<file path="config.mk">
export PLATFORM = asap7
export DESIGN_NAME = ship_tilt_ctrl
export DESIGN_NICKNAME = d
export VERILOG_FILES = /design/src/rtl/ship_tilt_ctrl.sv
export SDC_FILE = /design/constraint.sdc
export NUM_CORES = 1
export LEC_CHECK = 0
export BUFFER_PORTS_ARGS = -buffer_cell BUFx3_ASAP7_75t_R
export CORE_MARGIN = 1.5
export CORE_UTILIZATION = 56
export CORNER = WC
export CTS_CLUSTER_SIZE = 14
export DETAILED_ROUTE_END_ITERATION = 8
export PLACE_DENSITY = 0.82
export SKIP_CTS_REPAIR_TIMING = 1
export SYNTH_ARGS = -nofsm -noshare
export SYNTH_HDL_FRONTEND = slang
export SYNTH_SLANG_ARGS = --single-unit
</file>
<file path="constraint.sdc">
# times in ps, capacitances in fF
create_clock -name clk_pix -period 1530 [get_ports clk_pix]
set_clock_uncertainty 20 [all_clocks]
set_input_delay 153 -clock clk_pix [delete_from_list [all_inputs] [get_ports clk_pix]]
set_output_delay 153 -clock clk_pix [all_outputs]
set_load 2 [all_outputs]
</file>
<file path="src/rtl/ship_tilt_ctrl.sv">
// Tilt-driven spaceship x position: dead-zone, sub-pixel velocity,
// screen clamping and a stale-sample freeze, updated once per frame.
module ship_tilt_ctrl #(
    parameter int H_RES        = 640,
    parameter int SCREEN_CORDW = 16,
    parameter int SPRITE_W_PX  = 51,
    parameter int START_X      = 295,
    parameter int SHIP_Y       = 300,
    parameter int DEAD_ZONE    = 16,
    parameter int SHIFT        = 2,
    parameter int MAX_SPEED    = 4,
    parameter int FRAC_BITS    = 4,
    parameter int STALE_FRAMES = 8,
    parameter bit INVERT       = 1'b0
) (
    input  logic                    clk_pix,
    input  logic                    rst,
    input  logic                    frame,
    input  logic                    accel_valid,
    input  logic signed [15:0]      accel_x,
    input  logic                    en,
    input  logic                    recenter,
    output logic [SCREEN_CORDW-1:0] sprite_x,
    output logic [SCREEN_CORDW-1:0] sprite_y,
    output logic                    at_left,
    output logic                    at_right,
    output logic                    stale
);

    localparam int PW    = SCREEN_CORDW + FRAC_BITS;
    localparam int X_MAX = H_RES - SPRITE_W_PX;
    localparam int SW    = $clog2(STALE_FRAMES + 1);

    localparam logic [PW-1:0] POS_MAX   = PW'(X_MAX * (1 << FRAC_BITS));
    localparam logic [PW-1:0] POS_START = PW'(START_X * (1 << FRAC_BITS));
    localparam logic [15:0]   VMAX      = 16'(MAX_SPEED * (1 << FRAC_BITS));
    localparam logic [15:0]   DZ        = 16'(DEAD_ZONE);
    localparam logic [SW-1:0] STALE_MAX = SW'(STALE_FRAMES);

    logic signed [15:0] tilt_q;
    logic [PW-1:0]      pos_q, pos_d;
    logic               left_q, left_d;
    logic               right_q, right_d;
    logic [SW-1:0]      cnt_q, cnt_d;

    logic signed [15:0]   t;
    logic [15:0]          m;
    logic [15:0]          excess;
    logic [15:0]          vmag;
    logic signed [PW+1:0] v;
    logic signed [PW+1:0] nxt;

    assign stale = (cnt_q == STALE_MAX);

    // -32768 has no positive twin, so both negation and |t| saturate.
    always_comb begin
        t = tilt_q;
        if (INVERT) begin
            t = (tilt_q == 16'sh8000) ? 16'sh7fff : -tilt_q;
        end
        if (t == 16'sh8000) begin
            m = 16'h7fff;
        end else if (t[15]) begin
            m = 16'(-t);
        end else begin
            m = 16'(t);
        end
        excess = '0;
        vmag   = '0;
        if (m > DZ) begin
            excess = (m - DZ) >> SHIFT;
            vmag   = (excess > VMAX) ? VMAX : excess;
        end
        v = signed'((PW + 2)'(vmag));
        if (t[15]) begin
            v = -v;
        end
        nxt = signed'({2'b00, pos_q}) + v;
    end

    always_comb begin
        pos_d   = pos_q;
        left_d  = left_q;
        right_d = right_q;
        cnt_d   = cnt_q;
        if (accel_valid) begin
            cnt_d = '0;
        end else if (frame && !stale) begin
            cnt_d = cnt_q + SW'(1);
        end
        if (recenter) begin
            pos_d   = POS_START;
            left_d  = 1'b0;
            right_d = 1'b0;
        end else if (frame && en && !stale) begin
            left_d  = 1'b0;
            right_d = 1'b0;
            if (nxt < 0) begin
                pos_d  = '0;
                left_d = 1'b1;
            end else if (nxt > signed'({2'b00, POS_MAX})) begin
                pos_d   = POS_MAX;
                right_d = 1'b1;
            end else begin
                pos_d = nxt[PW-1:0];
            end
        end
    end

    always_ff @(posedge clk_pix) begin
        if (rst) begin
            tilt_q  <= '0;
            pos_q   <= POS_START;
            left_q  <= 1'b0;
            right_q <= 1'b0;
            cnt_q   <= '0;
        end else begin
            if (accel_valid) begin
                tilt_q <= accel_x;
            end
            pos_q   <= pos_d;
            left_q  <= left_d;
            right_q <= right_d;
            cnt_q   <= cnt_d;
        end
    end

    assign sprite_x = pos_q[PW-1:FRAC_BITS];
    assign sprite_y = SCREEN_CORDW'(SHIP_Y);
    assign at_left  = left_q;
    assign at_right = right_q;

endmodule

</file>
==> flow_metrics.tcl <==
set metrics [dict create \
    synthFlopType "DFFHQNx1" \
    dieArea_um2 172 \
    cts-buffers-inserted 5 \
    clock_sinks 36 \
    slew_violations 0 \
    r2r_end "pos_q[0]$_SDFFE_PP0P_" \
    synth-seq-area-share_pct 18.4 \
    path_max_fanout 13 \
    grt-busiest-layer "M2" \
    htreeDepth 2 \
    gp_congestion 0.575 \
    maxCapViolCount 0 \
    max_freq_mhz 705 \
    yosys.area_share.adder_pct 1.53 \
    drt_iter0_markers 91 \
    syn_to_final_growth_pct 3.47 \
    syn-instance-count 483 \
    antenna_cells 0 \
    clk_path_buf_depth 2 \
    worstPathCellList "AND4x1, NAND3x1, OA211x2, OR3x1, AO21x1, NOR3x2, OAI21x1, NOR2x1, FAx1, INVx1, FAx1, INVx1, FAx1, OR5x1, AO21x1, AOI221x1, AOI211x1, OA31x2, MAJx2, OR5x1, OA211x2, AOI211x1, AND2x4, AO32x1" \
    grt_overflow 0 \
    drive_gt1_share_pct 33.3 \
    synth_largest_type_area_fraction_pct 18.4 \
    relSlewSlack_pct 43.6 \
    critPathLaunchType "flop" \
    ios 57 \
    port_buffers 34 \
    critPathBufInv 2 \
    status "finished, final reports clean" \
    worstSetupPathType "reg2reg" \
    synthArstFlopShare_pct 0 \
    wl_per_cell_um 1.95 \
    cts_tree "done" \
    synth-seq-cells 36 \
    crit_start "t[5]$_SDFFE_PP0P_" \
    crit_path_end_kind "flop" \
    hpwl_um 893 \
    setup_viol 0 \
    fin_util_pct 60.5 \
    hp-class "reg2reg" \
    antenna_left 0 \
    synth_compound_area_share_pct 30.4 \
    hp-start "at_left$_SDFFE_PP0P_" \
    layout_min_cycle_time_ps 1419 \
    yosys.area_share.simple_pct 31.4 \
    min_delay_path_depth 1 \
    ir_drop_mv 0.623 \
    r2r_start "t[5]$_SDFFE_PP0P_" \
    grt.m2_usage_pct 17.7 \
    crit_arrival_ps 1454 \
    clk_pin_slew_worst_paths_ps 57 \
    grt_pass1_wl_um 1780 \
    stdcell_count 556 \
    nets 508 \
    r2r_cells 24 \
    cp_common_cell "FAx1" \
    drcViolationCount 0 \
    fin_crit_sh_pct 92.8 \
    nFillCells 531 \
    synth-xor-area-share_pct 6.74 \
    power_density_nw_per_um2 1250 \
    synth_area_um2 57.1 \
    place_inst 548 \
    yosysTopAreaCell "DFFHQNx1" \
    die_w_um 13.1 \
    ys_warn_count 1 \
    synth_comb_area_leader "simple AND/OR/NAND/NOR gates" \
    rsz0062_at_grt "no" \
    ys_types 43 \
    ys_top_cells_by_area "DFFHQNx1 18%, BUFx2 6.4%, OA21x2 6.3%, NAND2x1 5.4%, AND3x1 4.3%" \
    grt_max_degree 34 \
    firstDrtPassIters 4 \
    drt-vias-per-instance 7.60 \
    syn_area_per_cell_um2 0.118 \
    start_util_pct 58.5 \
    num_vias 4228 \
    worst_pin_slew_ps 180 \
    min_to "at_left$_SDFFE_PP0P_" \
    grt_util_all_layers_pct 7.68 \
    clk_latency_ps 79 \
    num_rows 36 \
    slowest_delay_ps 133 \
    crit_slowest_cell "DFFHQNx1" \
    die_h_um 13.1 \
    grt_util_m3_pct 16.0 \
    cp.required_ps 1564 \
    use_m4_pct 2.24 \
    grt_pass1_vias 3807 \
    hold_violations 0 \
    wl_um 1080 \
    core-area_um2 97.6 \
    reg2reg_slack_ps 111 \
    p_leak_nw 702 \
    setup_tns_ps 0 \
    cp_top_family "simple AND/OR/NAND/NOR gates" \
    root_buffer "BUFx2" \
]
==> placed cells by master, fill, tap and decap left out, drive strengths merged, types with 4 or more instances in the layout <==
cell    count
OA21       35
AOI221      4
NAND2      35
AND3       28
AO31        5
DFFHQN     36
OR2        12
OR5         4
AND5        5
INV        33
OAI21       7
AO21       28
AND4        9
TIELO      18
TIEHI       4
AO32       10
OR3        23
XOR2       10
XNOR2      14
NAND3       8
BUF        44
AOI21      10
NOR2       27
AO221       6
AO211       6
OA31        5
AND2       20
NOR3        6
OA211       5
AOI211      8
OR4         8
==> worst max path at each step <==
| stage | to | slack (ps) | depth (start not counted) |
|---|---|---|---|
| 5_1_grt | pos_q[0]$_SDFFE_PP0P_ | 63 | 24 |
| 4_1_cts | pos_q[12]$_SDFFE_PP1P_ | 116 | 25 |
| 2_1_floorplan | pos_q[11]$_SDFFE_PP0P_ | 210 | 28 |
| 6_report | pos_q[0]$_SDFFE_PP0P_ | 111 | 24 |
| 3_5_place_dp | pos_q[12]$_SDFFE_PP1P_ | 124 | 25 |
| 3_3_place_gp | pos_q[12]$_SDFFE_PP1P_ | 150 | 25 |
==> synthesized netlist by cell type (5+ instances only) <==
cell / instances
AND2x2: 19
AND3x1: 28
AND4x1: 8
AND5x1: 5
AO211x2: 6
AO21x1: 28
AO221x1: 6
AO31x2: 5
AO32x1: 10
AOI211x1: 8
AOI21x1: 10
BUFx2: 50
BUFx3: 7
BUFx6f: 5
DFFHQNx1: 36
INVx1: 33
NAND2x1: 35
NAND3x1: 8
NOR2x1: 27
NOR3x1: 5
OA211x2: 5
OA21x2: 35
OA31x2: 5
OAI21x1: 7
OR2x2: 12
OR3x1: 23
OR4x1: 8
XNOR2x2: 14
XOR2x2: 10
==> registers in the layout (all words and copies together), names as in the netlist <==
signal / count
at_right: 1
at_left: 1
pos_q: 14
cnt_q: 4
t: 16
==> through the flow <==
step	total power (W)	setup slack, ps	instance area (um^2)	hold WS, ps
after floorplan	0.0000557	210	58.0	62.8
after global placement	0.0000573	150	58.1	66.4
after detailed placement	0.0000577	124	58.1	66.6
after CTS	0.0000736	116	59.1	67.3
after global routing	0.0000759	63.2	59.1	69.5
final	0.0000736	111	59.1	66.3
==> metal layers <==
layer | vias up | wire length (um) | part of all wire (%)
M1 | 1659 | - | -
M2 | 2274 | 398 | 37
M3 | 262 | 542 | 50
M4 | 33 | 123 | 11
M5 | 0 | 20 | 1.8
M6 | 0 | 0 | 0
M7 | - | 0 | 0
==> area by class of cell <==
class                      instances  area (um^2)  area share (%)
clock buffer                       8        0.991            1.68
inverter                          33         1.44            2.44
multi-input combinational        349         40.0            67.7
sequential                        36         10.5            17.8
tap                               72         2.10            3.55
tie                               22        0.962            1.63
timing repair buffer              36         3.12            5.28
==> logic make-up after synthesis <==
| group | count (synthesis) |
|---|---|
| xor gates and xnor gates | 24 |
| and+or+nand+nor | 185 |
| AOI/OAI and AO/OA | 135 |
| adders and majority gates | 5 |
| other | 2 |
| buffers and inverters | 96 |
| DFF | 36 |
==> power by group <==
part / switching, W / internal, W
registers: 0.00000142 / 0.0000227
clock network: 0.00000737 / 0.00000914
logic: 0.0000174 / 0.0000148
(Power assumes the default switching activity.)
